`src/rtl/fetch_ctrl_pkg.sv`:
```
// Shared types and constants for the IF-stage fetch controller.
package fetch_ctrl_pkg;

    localparam int WIDTH   = 32;
    localparam int PC_STEP = 4;

    typedef enum logic [1:0] {IDLE, REQ, WAIT} fetch_state_t;

endpackage

```
`src/rtl/fetch_ctrl.sv`:
```
// IF-stage fetch controller: owns the fetch PC, issues one outstanding IMEM
// request at a time, and drops responses made stale by an EX redirect.
//
// state | meaning
// IDLE  | one cycle after reset, IMEM responses ignored
// REQ   | launch a request (when allowed) and hold it until granted
// WAIT  | request granted, waiting for the single response
module fetch_ctrl
    import fetch_ctrl_pkg::*;
#(
    parameter logic [WIDTH-1:0] RESET_PC = '0
) (
    input  logic             clk,
    input  logic             rst,
    input  logic             stall_i,
    input  logic             redirect_valid,
    input  logic [WIDTH-1:0] redirect_pc,
    output logic             imem_req,
    output logic [WIDTH-1:0] imem_addr,
    input  logic             imem_gnt,
    input  logic             imem_rvalid,
    input  logic [WIDTH-1:0] imem_rdata,
    output logic [WIDTH-1:0] next_pc,
    output logic             fetch_valid,
    output logic [WIDTH-1:0] fetched_instr,
    output logic             fetched_valid
);

    fetch_state_t     r_state;
    fetch_state_t     w_state_nxt;
    logic [WIDTH-1:0] r_pc;
    logic [WIDTH-1:0] r_req_addr;
    logic             r_req_active;
    logic             r_kill;
    logic [WIDTH-1:0] r_next_pc;
    logic             r_fetch_valid;
    logic [WIDTH-1:0] r_fetched_instr;
    logic             r_fetched_valid;

    logic             w_req;
    logic             w_launch;
    logic             w_gnt_fire;
    logic             w_rsp;
    logic             w_deliver;
    logic             w_in_flight;
    logic [WIDTH-1:0] w_redirect_pc;

    assign w_redirect_pc = redirect_pc & ~WIDTH'(3);

    always_comb begin
        w_state_nxt = r_state;
        w_req       = 1'b0;
        w_launch    = 1'b0;
        w_gnt_fire  = 1'b0;
        w_rsp       = 1'b0;
        w_deliver   = 1'b0;
        w_in_flight = 1'b0;
        case (r_state)
            IDLE: w_state_nxt = REQ;
            REQ: begin
                w_req       = r_req_active;
                w_launch    = !r_req_active && !stall_i && !redirect_valid;
                w_gnt_fire  = r_req_active && imem_gnt;
                w_in_flight = r_req_active;
                if (w_gnt_fire) w_state_nxt = WAIT;
            end
            WAIT: begin
                w_in_flight = 1'b1;
                w_rsp       = imem_rvalid;
                w_deliver   = imem_rvalid && !r_kill && !redirect_valid;
                if (imem_rvalid) w_state_nxt = REQ;
            end
            default: w_state_nxt = IDLE;
        endcase
    end

    always_ff @(posedge clk) begin
        if (rst) r_state <= IDLE;
        else     r_state <= w_state_nxt;
    end

    // The request address is captured at launch so a redirect cannot move
    // imem_addr while the request is still waiting for its grant.
    always_ff @(posedge clk) begin
        if (rst) begin
            r_pc         <= RESET_PC;
            r_req_addr   <= '0;
            r_req_active <= 1'b0;
            r_kill       <= 1'b0;
        end else begin
            if (w_launch) begin
                r_req_active <= 1'b1;
                r_req_addr   <= r_pc;
            end else if (w_gnt_fire) begin
                r_req_active <= 1'b0;
            end

            if (redirect_valid)  r_pc <= w_redirect_pc;
            else if (w_deliver)  r_pc <= r_req_addr + WIDTH'(PC_STEP);

            if (w_rsp)                              r_kill <= 1'b0;
            else if (redirect_valid && w_in_flight) r_kill <= 1'b1;
        end
    end

    always_ff @(posedge clk) begin
        if (rst) begin
            r_next_pc       <= '0;
            r_fetch_valid   <= 1'b0;
            r_fetched_instr <= '0;
            r_fetched_valid <= 1'b0;
        end else begin
            r_fetch_valid   <= w_gnt_fire && !r_kill && !redirect_valid;
            r_fetched_valid <= w_deliver;
            if (w_gnt_fire) r_next_pc       <= r_req_addr;
            if (w_deliver)  r_fetched_instr <= imem_rdata;
        end
    end

    assign imem_req      = w_req;
    assign imem_addr     = w_req ? r_req_addr : '0;
    assign next_pc       = r_next_pc;
    assign fetch_valid   = r_fetch_valid;
    assign fetched_instr = r_fetched_instr;
    assign fetched_valid = r_fetched_valid;

endmodule

```
`config.mk`:
```
export PLATFORM = ihp-sg13g2
export DESIGN_NAME = fetch_ctrl
export DESIGN_NICKNAME = d
export VERILOG_FILES = /design/src/rtl/fetch_ctrl_pkg.sv /design/src/rtl/fetch_ctrl.sv
export SDC_FILE = /design/constraint.sdc
export NUM_CORES = 1
export LEC_CHECK = 0
export ABC_AREA = 1
export BUFFER_PORTS_ARGS = -buffer_cell sg13g2_buf_2
export CAP_MARGIN = 10
export CORE_ASPECT_RATIO = 1.75
export CORE_MARGIN = 18
export CORE_UTILIZATION = 30
export CTS_BUF_LIST = sg13g2_buf_4 sg13g2_buf_8
export CTS_CLUSTER_DIAMETER = 150
export DETAILED_ROUTE_END_ITERATION = 16
export PLACE_DENSITY_LB_ADDON = 0.25
export SETUP_SLACK_MARGIN = 0.2
export SYNTH_ARGS = -nofsm -noshare
export SYNTH_HDL_FRONTEND = slang
export SYNTH_SLANG_ARGS = --single-unit
```
`constraint.sdc`:
```
create_clock -name clk -period 2.1 [get_ports clk]
set_input_delay 0.42 -clock clk [delete_from_list [all_inputs] [get_ports clk]]
set_output_delay 0.42 -clock clk [all_outputs]
set_load 0.1 [all_outputs]
```
* Word level (Yosys, flattened, before mapping)
Cells that the tools add are included.
Cells by class: add/sub/neg operators 1, eq/ne operators 4, multiplexer cells 14, reductions and logical operators 18
Operators by type and width (number):
- 2-to-1 mux 32 bit | 3
- adder 32 x 3 -> 32 bit, second input constant | 1
- logical AND 1 bit | 8
- 2-to-1 mux 1 bit | 7
- one-hot mux 2 bit (3 select lines) | 1
- zero test 1 bit | 4
- 2-to-1 mux 2 bit | 2
- != test 2 bit, second input constant | 2
- nonzero test 2 bit | 2
- OR reduction 2 bit | 2
- == test 2 x 1 -> 1 bit, second input constant | 1
- == test 2 bit, second input constant | 1
- zero test 2 bit | 1
- one-hot mux 1 bit (2 select lines) | 1
- AND reduction 2 bit | 1
Storage, ports and cells: flip-flop bits (word level) 134, bits of input ports 70, output and inout bits 99, word-level logic and storage cells 47

* Depth between registers and ports, before layout
Gate-level depths: netlist (run 1).
word-level depth 6, gate-level depth with buffers 16, depth with buffers taken out 16

* Worst setup path after synthesis (run 1)
No wires, ideal clock.
path type register -> register, from register r_req_addr[3], to register r_pc[31], library setup time 0.124 ns, data arrival time 2.155 ns, data required time 1.976 ns, slack -0.180 ns, cell stages (with the launch flop) 17, buffers on the path 0, period minus slack after synthesis 2.280 ns, cells stage by stage dfrbpq_1 nand2_2 nor3_2 nand4_1 nor3_2 nand4_1 nor3_2 nand4_1 nor3_2 nand4_1 nor3_2 nand3_1 nor3_2 nand2_2 nand2_1 nand3_1 a21oi_2
Between the ends: cells in the longest elaborated chain, start to end 3
RTL lines:
- start, declared | RTL line fetch_ctrl.sv:32 | logic [WIDTH-1:0] r_req_addr;
- start signal, assigned | RTL line fetch_ctrl.sv:93 | r_req_addr <= r_pc;
- adder 32 x 3 -> 32 bit | RTL line fetch_ctrl.sv:99 | else if (w_deliver) r_pc <= r_req_addr + WIDTH'(PC_STEP);
- 2-to-1 mux 32 bit | RTL line fetch_ctrl.sv:99
- 2-to-1 mux 32 bit | RTL line fetch_ctrl.sv:98 | if (redirect_valid) r_pc <= w_redirect_pc;
- end signal, assigned | RTL line fetch_ctrl.sv:98
- end signal, assigned | RTL line fetch_ctrl.sv:99
- end, declared | RTL line fetch_ctrl.sv:31 | logic [WIDTH-1:0] r_pc;
Every way passes these cells. The select of a mux whose other input is x is not followed. A chain may end at the register's enable or synchronous reset.

* Final worst setup path (run 1)
Ends and elaborated chain as after synthesis.

==> results of run 1 <==
==> cells in the final DEF, fill, tap and decap left out, drive strengths merged <==
cell / count
nand2: 40
nor2b: 1
a221oi: 1
buf: 327
nor2: 46
a22oi: 31
a21oi: 125
nor4: 1
nand4: 5
inv: 123
nand3: 29
o21ai: 107
tiehi: 134
xor2: 1
dfrbpq: 134
xnor2: 1
nor3: 6
nand2b: 1
==> registers in the layout, summed over array words and instances, names as in the netlist <==
signal         flops
next_pc           32
r_req_active       1
fetched_valid      1
r_pc              32
fetched_instr     32
r_state            2
fetch_valid        1
r_req_addr        32
r_kill             1
==> routing by layer <==
layer   vias up  share of wire  track usage
Metal3       45           0.44        0.108
Metal4        0         0.0082            0
Metal2     2483           0.56        0.181
Metal1     3133              -            -
Metal5        -              0            0
==> worst reg2reg max path, stage delays in order, from the launching register on <==
cell and delay [ns]:
dfrbpq_2 0.18, nand2_2 0.06, nor3_2 0.09, nand4_1 0.17
nor3_2 0.12, nand4_1 0.13, buf_2 0.12, nor3_2 0.10
nand4_1 0.11, buf_2 0.11, nor3_2 0.11, nand4_1 0.16
nor3_2 0.12, nand3_1 0.14, nor3_2 0.14, nand2_2 0.08
nand2_2 0.03, nand3_1 0.08, a21oi_2 0.07
==> cells in the mapped netlist (all sizes together) <==
master	instances	area share
a221oi	1	0.0013
nor2b	1	0.00081
tiehi	1	0.00065
buf	49	0.033
xnor2	1	0.0013
nand4	5	0.0049
nand3	29	0.024
o21ai	107	0.087
a21oi	125	0.10
xor2	1	0.0013
nor2	46	0.030
dfrbpq	134	0.59
nand2b	1	0.00081
nor3	6	0.0088
inv	116	0.057
a22oi	31	0.030
nand2	40	0.027
nor4	1	0.00098
==> kinds of logic after synthesis <==
logic type,count (synthesis),share of synthesized area
AO/OA/AOI/OAI,264,0.221
buffers and inverters,165,0.0897
other,1,0.000651
flip-flops,134,0.589
XOR/XNOR,2,0.00261
AND/OR/NAND/NOR,129,0.0966
==> path summary, 6_finish.rpt <==
kind / start / to / slack, ns / depth (start not counted)
setup / recovery: r_req_addr[3] / r_pc[31] / -0.16 / 18
hold / removal: r_kill / fetch_valid / 0.27 / 1
setup reg to reg: r_req_addr[3] / r_pc[31] / -0.16 / 18
hold reg to reg: r_kill / fetch_valid / 0.27 / 1
==> area by class of cell <==
class / instances / area [sq um] / share of cell area
Multi-Input combinational cell: 395 / 3600 / 0.233
Timing Repair Buffer: 278 / 2450 / 0.159
Clock buffer: 49 / 1160 / 0.0749
Tie cell: 134 / 973 / 0.0630
Inverter: 116 / 640 / 0.0415
Clock inverter: 7 / 38.1 / 0.00247
Sequential cell: 134 / 6570 / 0.426
==> metrics by stage <==
step | hold WS (ns) | TNS (ns) | instance area [sq um] | utilization
3_3_place_gp | 0.260 | -0.913 | 14000 | 0.381
2_1_floorplan | 0.241 | -0.375 | 12100 | -
6_report | 0.267 | -0.674 | 15400 | 0.419
3_5_place_dp | 0.263 | -1.09 | 14000 | 0.381
4_1_cts | 0.266 | -0.802 | 15300 | 0.415
5_1_grt | 0.255 | -2.45 | 15400 | 0.419
==> what timing repair did <==
action,CTS,global route
pin swaps,1,4
gates cloned,0,0
setup buffers,2,6
endpoints found under the hold margin,0,0
hold buffers,0,0
endpoints found under the setup margin,26,34
resized for setup,5,24
==> power by group through the flow <==
stage	Sequential, W	Combinational, W	Clock, W
after floorplan	0.00364	0.000157	0
after global placement	0.00360	0.000311	0
after detailed placement	0.00361	0.000314	0
after CTS	0.00358	0.000316	0.00263
after global routing	0.00358	0.000356	0.00277
final	0.00358	0.000318	0.00259
==> reports/metrics.cfg, run 1 <==
[yosys]
avgSynthCellArea_sq_um = 16.0
yosysUniqueCellTypes = 22
yosysWarnings = 1
synth-seq-cells = 134
synthCells = 695
syn-cell-area_sq_um = 11100
ys_seq_area_frac = 0.589

[timing]
maxSlewViolCount = 0
finalHoldViolCount = 0
setup_violations = 6
max_clock_freq_mhz = 443
skew_ns = 0.00673
period_minus_slack_ns = 2.26
rsz0062_at_grt = yes
worst_slack_ns = -0.155
min_period_over_period = 1.07
slew_headroom = 0.810
fanout_violations = 1
tightestPinTransition_ns = 0.478

[drt]
drc = 0
dr.pass1.iters = 4
detail-route-antenna-nets = 0
metal4WireLength_um = 223
wl_metal2_um = 15100
viasPerCell = 5.09
wl_metal3_um = 11900
dr_total_vias = 5661
drtIter0Drc = 175
drt-total-wl_um = 27200
wire_per_inst_um = 24.4

[placed_design]
placed_cells = 1049
dpl.hpwl_um = 21400
dp_slack_ns = -0.247
numPortBuffers = 166
gp_congestion = 0.530

[power]
p_clk_frac = 0.399
power_density_nw_per_um2 = 420
p_sw_w = 0.00112
max-vdd-ir-drop_mv = 5.27
combPwrFrac = 0.049
p_seq_frac = 0.552
finalPower_w = 0.00648
netSwitchingFraction = 0.172
p_int_w = 0.00536
leakage_nw = 1400

[clock_network]
clk_latency_ns = 0.31
cts_tree = done
htree_num_levels = 5
clockBufferDepth = 3
clk_pin_slew_ns = 0.03
root_buffer = buf_8
cts_sinks = 134
numCtsBuffers = 49

[job]
maxCapViolCount = 0

[worst_setup_path]
worstSetupPathType = register to register
crit_top_cell = nor3_2
end_kind = register
cp-start-kind = register
critPathRequiredTime_ns = 2.28
crit_buf_inv = 2
worstPathArrival_ns = 2.44
crit_slowest_cell = dfrbpq_2
worst-path-max-fanout = 3
cp_slowest_stage_delay_ns = 0.18
critical_path.cell_chain = nand2_2, nor3_2, nand4_1, nor3_2, nand4_1, buf_2, nor3_2, nand4_1, buf_2, nor3_2, nand4_1, nor3_2, nand3_1, nor3_2, nand2_2, nand2_2, nand3_1, a21oi_2
path_delay_family = simple AND/OR/NAND/NOR gates

[global_route]
grt_pass1_wl_um = 41300
antenna_found_initial = 0
grt.overflow.total = 0
grt_pass1_vias = 5941
grt_start_max_net_pins = 17
grtUsageTotal = 0.0701

[status]
violations = max-fanout violations, negative setup slack
outcome = finished with violations

[final_layout]
area_growth_pct = 38.5
antennaDiodeCount = 0
drive_above_1_share = 0.226
layout.cells.non_filler = 1113
fill_cells = 2369
layout.nets = 1178

[floorplanning]
io_pins = 169
fp.dieArea_sq_um = 52900
dieHeight_um = 291
start_util = 0.303
core-area_sq_um = 36800
well_tap_count = 0
die_w_um = 182
rows = 67

[worst_hold_path]
min_path_type = register to register

Note: power is estimated with default switching activity, not from simulation.
==> inputs of run 2 (changes only) <==
- RECOVER_POWER: unset -> 100
==> run 2 against run 1 <==
Compared with the run above: the flow still finishes with violations (max-fanout violations, negative setup slack); hold slack lost 0.00077 ns; die area is the same; register-to-register slack is essentially flat; final cell count is the same; clock power is essentially flat; non-clock buffer count is the same; critical path depth is the same; sequential power is essentially flat; global-route usage is the same; design area shrank 0.92%; fmax shrank 0.13%; worst setup slack lost 0.0029 ns; critical path type unchanged; highest routed layer unchanged.
==> reports/metrics.cfg, run 2 (same netlist as run 1, synthesis figures left out) <==
[timing]
min_period_over_period = 1.08
tightestPinTransition_ns = 0.478
rsz0062_at_grt = yes
fin_hold_ws_ns = 0.266
finalHoldViolCount = 0
setup_violations = 6
fanout_violations = 1
skew_ns = 0.00675
max_clock_freq_mhz = 443
period_minus_slack_ns = 2.26
maxSlewViolCount = 0
slew_headroom = 0.809
worst_slack_ns = -0.158

[floorplanning]
dieHeight_um = 291
fp.dieArea_sq_um = 52900
rows = 67
io_pins = 169
core-area_sq_um = 36800
well_tap_count = 0
die_w_um = 182
start_util = 0.303

[worst_setup_path]
crit_buf_inv = 3
end_kind = register
cp-start-kind = register
path_delay_family = simple AND/OR/NAND/NOR gates
critPathRequiredTime_ns = 2.28
worstSetupPathType = register to register
crit_slowest_cell = dfrbpq_2
worst-path-max-fanout = 3
cp_slowest_stage_delay_ns = 0.18
crit_top_cell = nor3_2
worstPathArrival_ns = 2.44
critical_path.cell_chain = nand2_2, nor3_2, nand4_1, nor3_2, nand4_1, buf_2, nor3_2, nand4_1, buf_2, nor3_2, nand4_1, nor3_2, nand3_1, nor3_2, nand2_2, buf_1, nand3_1, a21oi_2

[clock_network]
root_buffer = buf_8
clockBufferDepth = 3
numCtsBuffers = 49
clk_pin_slew_ns = 0.03
cts_hold_buf = 0
cts_tree = done
cts_sinks = 134
htree_num_levels = 5
clk_latency_ns = 0.31

[power]
max-vdd-ir-drop_mv = 3.62
finalPower_w = 0.00648
power_density_nw_per_um2 = 424
p_seq_frac = 0.552
netSwitchingFraction = 0.172
p_int_w = 0.00536
leakage_nw = 1400
p_sw_w = 0.00112
combPwrFrac = 0.048
p_clk_frac = 0.399

[final_layout]
final_util = 0.415
area_growth_pct = 37.2
drive_above_1_share = 0.160
final_cell_mix = buf_1 (173), tiehi (134), dfrbpq_1 (131)
fill_cells = 2399
fin_area_sq_um = 15300
layout_commonest_cell = buf_1
layout.nets = 1178
antennaDiodeCount = 0

[drt]
dr_total_vias = 5607
detail-route-antenna-nets = 0
wire_per_inst_um = 24.3
dr.pass1.iters = 4
viasPerCell = 5.04
drtIter0Drc = 166
drt-total-wl_um = 27100
drc = 0

[global_route]
grtUsageTotal = 0.0701
antenna_found_initial = 0
grt_pass1_wl_um = 41300
grt_pass1_vias = 5941
grt_start_max_net_pins = 17
grt.overflow.total = 0

[placed_design]
dp_slack_ns = -0.247
gp_congestion = 0.530
place_area_sq_um = 14000
dpl.hpwl_um = 21400
numPortBuffers = 166

[status]
violations = max-fanout violations, negative setup slack
outcome = finished with violations

[job]
maxCapViolCount = 0

[worst_hold_path]
min_path_type = register to register

-- run 2: repair_timing --
item | 4_1_cts | 5_1_grt
endpoints found under the setup margin | 26 | 34
setup buffers | 2 | 6
gates resized for setup | 5 | 24
pin swaps | 1 | 4
-- run 2: layer usage --
metal / up-vias / track usage / wire, um
Metal4: 0 / 0 / 422
Metal2: 2418 / 0.181 / 14900
Metal3: 55 / 0.108 / 11800
Metal1: 3134 / - / -
Metal5: - / 0 / 0
-- run 2: stage by stage --
step | setup TNS (ns) | instances
2_1_floorplan | -0.375 | 828
3_3_place_gp | -0.913 | 1047
3_5_place_dp | -1.09 | 1049
4_1_cts | -0.802 | 1107
5_1_grt | -2.45 | 1113
6_report | -0.678 | 1113
-- run 2: layout make-up --
cell class | count | area [sq um] | area share
Inverter | 116 | 640 | 0.0419
Sequential cell | 134 | 6570 | 0.430
Clock inverter | 7 | 38.1 | 0.00249
Tie cell | 134 | 973 | 0.0636
Clock buffer | 49 | 1160 | 0.0756
Timing Repair Buffer | 278 | 2320 | 0.152
Multi-Input combinational cell | 395 | 3590 | 0.235
-- run 2: power groups by stage --
stage | Sequential, W | Clock [W] | Combinational, W
3_3_place_gp | 0.00360 | 0 | 0.000311
5_1_grt | 0.00358 | 0.00277 | 0.000353
3_5_place_dp | 0.00361 | 0 | 0.000314
6_report | 0.00358 | 0.00259 | 0.000313
2_1_floorplan | 0.00364 | 0 | 0.000157
4_1_cts | 0.00358 | 0.00263 | 0.000316
-- run 2: worst paths after layout --
kind,start,to,slack (ns),depth (start not counted)
max reg2reg,r_req_addr[3],r_pc[30],-0.16,18
min reg2reg,r_kill,fetch_valid,0.27,1
max,r_req_addr[3],r_pc[30],-0.16,18
min,r_kill,fetch_valid,0.27,1
==> inputs of run 3 (changes only) <==
- CORE_MARGIN: 18 -> 20
- CORE_UTILIZATION: 30 -> 49
==> run 3 against run 2 <==
Compared with the run above: global-route usage rose by 2.3 points; utilization rose by 27 points; register-to-register slack got worse by 0.02 ns; critical path depth up 10; sequential cell count did not move; the flow still finishes with violations (max-fanout violations, negative setup slack); sequential share of layout area fell by 0.30 points; fmax down 0.67%; via count up 3.8%.
==> reports/metrics.cfg, run 3 (same netlist as run 1, synthesis figures left out) <==
[status]
outcome = finished with violations
violations = max-fanout violations, negative setup slack

[floorplanning]
io_pins = 169
die_w_um = 154
start_util = 0.498
core-area_sq_um = 22400
dieHeight_um = 240
fp.dieArea_sq_um = 36900
well_tap_count = 0
rows = 52

[timing]
tns_ns = -0.968
rsz0062_at_grt = yes
max_clock_freq_mhz = 440
tightestPinTransition_ns = 0.453
skew_ns = 0.00585
setup_violations = 8
slew_headroom = 0.819
finalHoldViolCount = 0
fin_hold_ws_ns = 0.263
min_period_over_period = 1.08
period_minus_slack_ns = 2.27
maxSlewViolCount = 0
fanout_violations = 1
worst_slack_ns = -0.173

[worst_setup_path]
worst-path-max-fanout = 2
reg2reg_slack_ns = -0.17
cp-start-kind = register
end_kind = register
crit_top_cell = buf_1
worstPathArrival_ns = 2.44
worstSetupPathType = register to register
critPathRequiredTime_ns = 2.27
crit_slowest_cell = nand4_1
cp_slowest_stage_delay_ns = 0.19

[drt]
wl_metal3_um = 11200
wl_metal2_um = 13200
drtIter0Drc = 247
dr_total_vias = 5821
drt-total-wl_um = 24900
detail-route-antenna-nets = 0
wire_per_inst_um = 22.0
drc = 0
dr.pass1.iters = 4
metal4WireLength_um = 525
viasPerCell = 5.14

[clock_network]
cts_tree = done
htree_num_levels = 5
cts_hold_buf = 0
clockBufferDepth = 3
clk_pin_slew_ns = 0.03
clk_latency_ns = 0.30
numCtsBuffers = 49
root_buffer = buf_8
cts_sinks = 134

[global_route]
grt_pass1_vias = 5978
grtUsageTotal = 0.0927
grt_start_max_net_pins = 17
grt.overflow.total = 0
grt_pass1_wl_um = 39300
antenna_found_initial = 0

[final_layout]
final_util = 0.689
area_growth_pct = 38.2
antennaDiodeCount = 0
layout_commonest_cell = buf_1
final_cell_mix = buf_1 (190), tiehi (134), dfrbpq_1 (131)
drive_above_1_share = 0.170
layout.cells.non_filler = 1133
layout.nets = 1198

[power]
leakage_nw = 514
power_density_nw_per_um2 = 418
max-vdd-ir-drop_mv = 7.49

[placed_design]
dp_slack_ns = -0.0864
numPortBuffers = 166
dpl.hpwl_um = 19200
placed_cells = 1042
gp_congestion = 0.565

[job]
maxCapViolCount = 0

[worst_hold_path]
min_path_type = register to register

run 3: area by class of cell:
class                           count  area, sq um
Inverter                          116          651
Fill cell                        1162         6960
Sequential cell                   134         6570
Multi-Input combinational cell    395         3630
Tie cell                          134          973
Clock inverter                      7         38.1
Timing Repair Buffer              298         2380
Clock buffer                       49         1160
run 3: worst paths after layout:
kind | startpoint | endpoint | cells past startpoint
setup reg to reg | r_req_addr[3] | r_pc[13] | 28
hold / removal | r_kill | fetch_valid | 1
setup / recovery | r_req_addr[3] | r_pc[13] | 28
hold reg to reg | r_kill | fetch_valid | 1
run 3: critical path: cells and delay by family (launching register included):
kind            cells  cell delay, ns
buf+inv            19            1.19
simple gates        8            0.71
flops               1            0.18
compound gates      1            0.05
run 3: metal layers:
metal   GRT usage  part of all wire
Metal5          0                 0
Metal4          0             0.021
Metal3      0.145              0.45
Metal2      0.236              0.53
run 3: timing repair:
item                                    4_1_cts  5_1_grt
pin swaps                                     3        8
resized for setup                             8       23
endpoints found under the setup margin       11       27
gates cloned                                  0        0
setup buffers                                22       13
run 3: where the power goes:
group / internal [W] / total [W] / switching, W
sequential: 0.00355 / 0.00358 / 0.0000283
clock: 0.00171 / 0.00255 / 0.000835
combinational: 0.0000940 / 0.000306 / 0.000212
run 3: through the flow:
| step | power (W) | area (sq um) |
|---|---|---|
| finish | 0.00643 | 15400 |
| global route | 0.00662 | 15400 |
| floorplan | 0.00380 | 12100 |
| CTS | 0.00645 | 15300 |
| global placement | 0.00390 | 14000 |
| detailed placement | 0.00391 | 14000 |
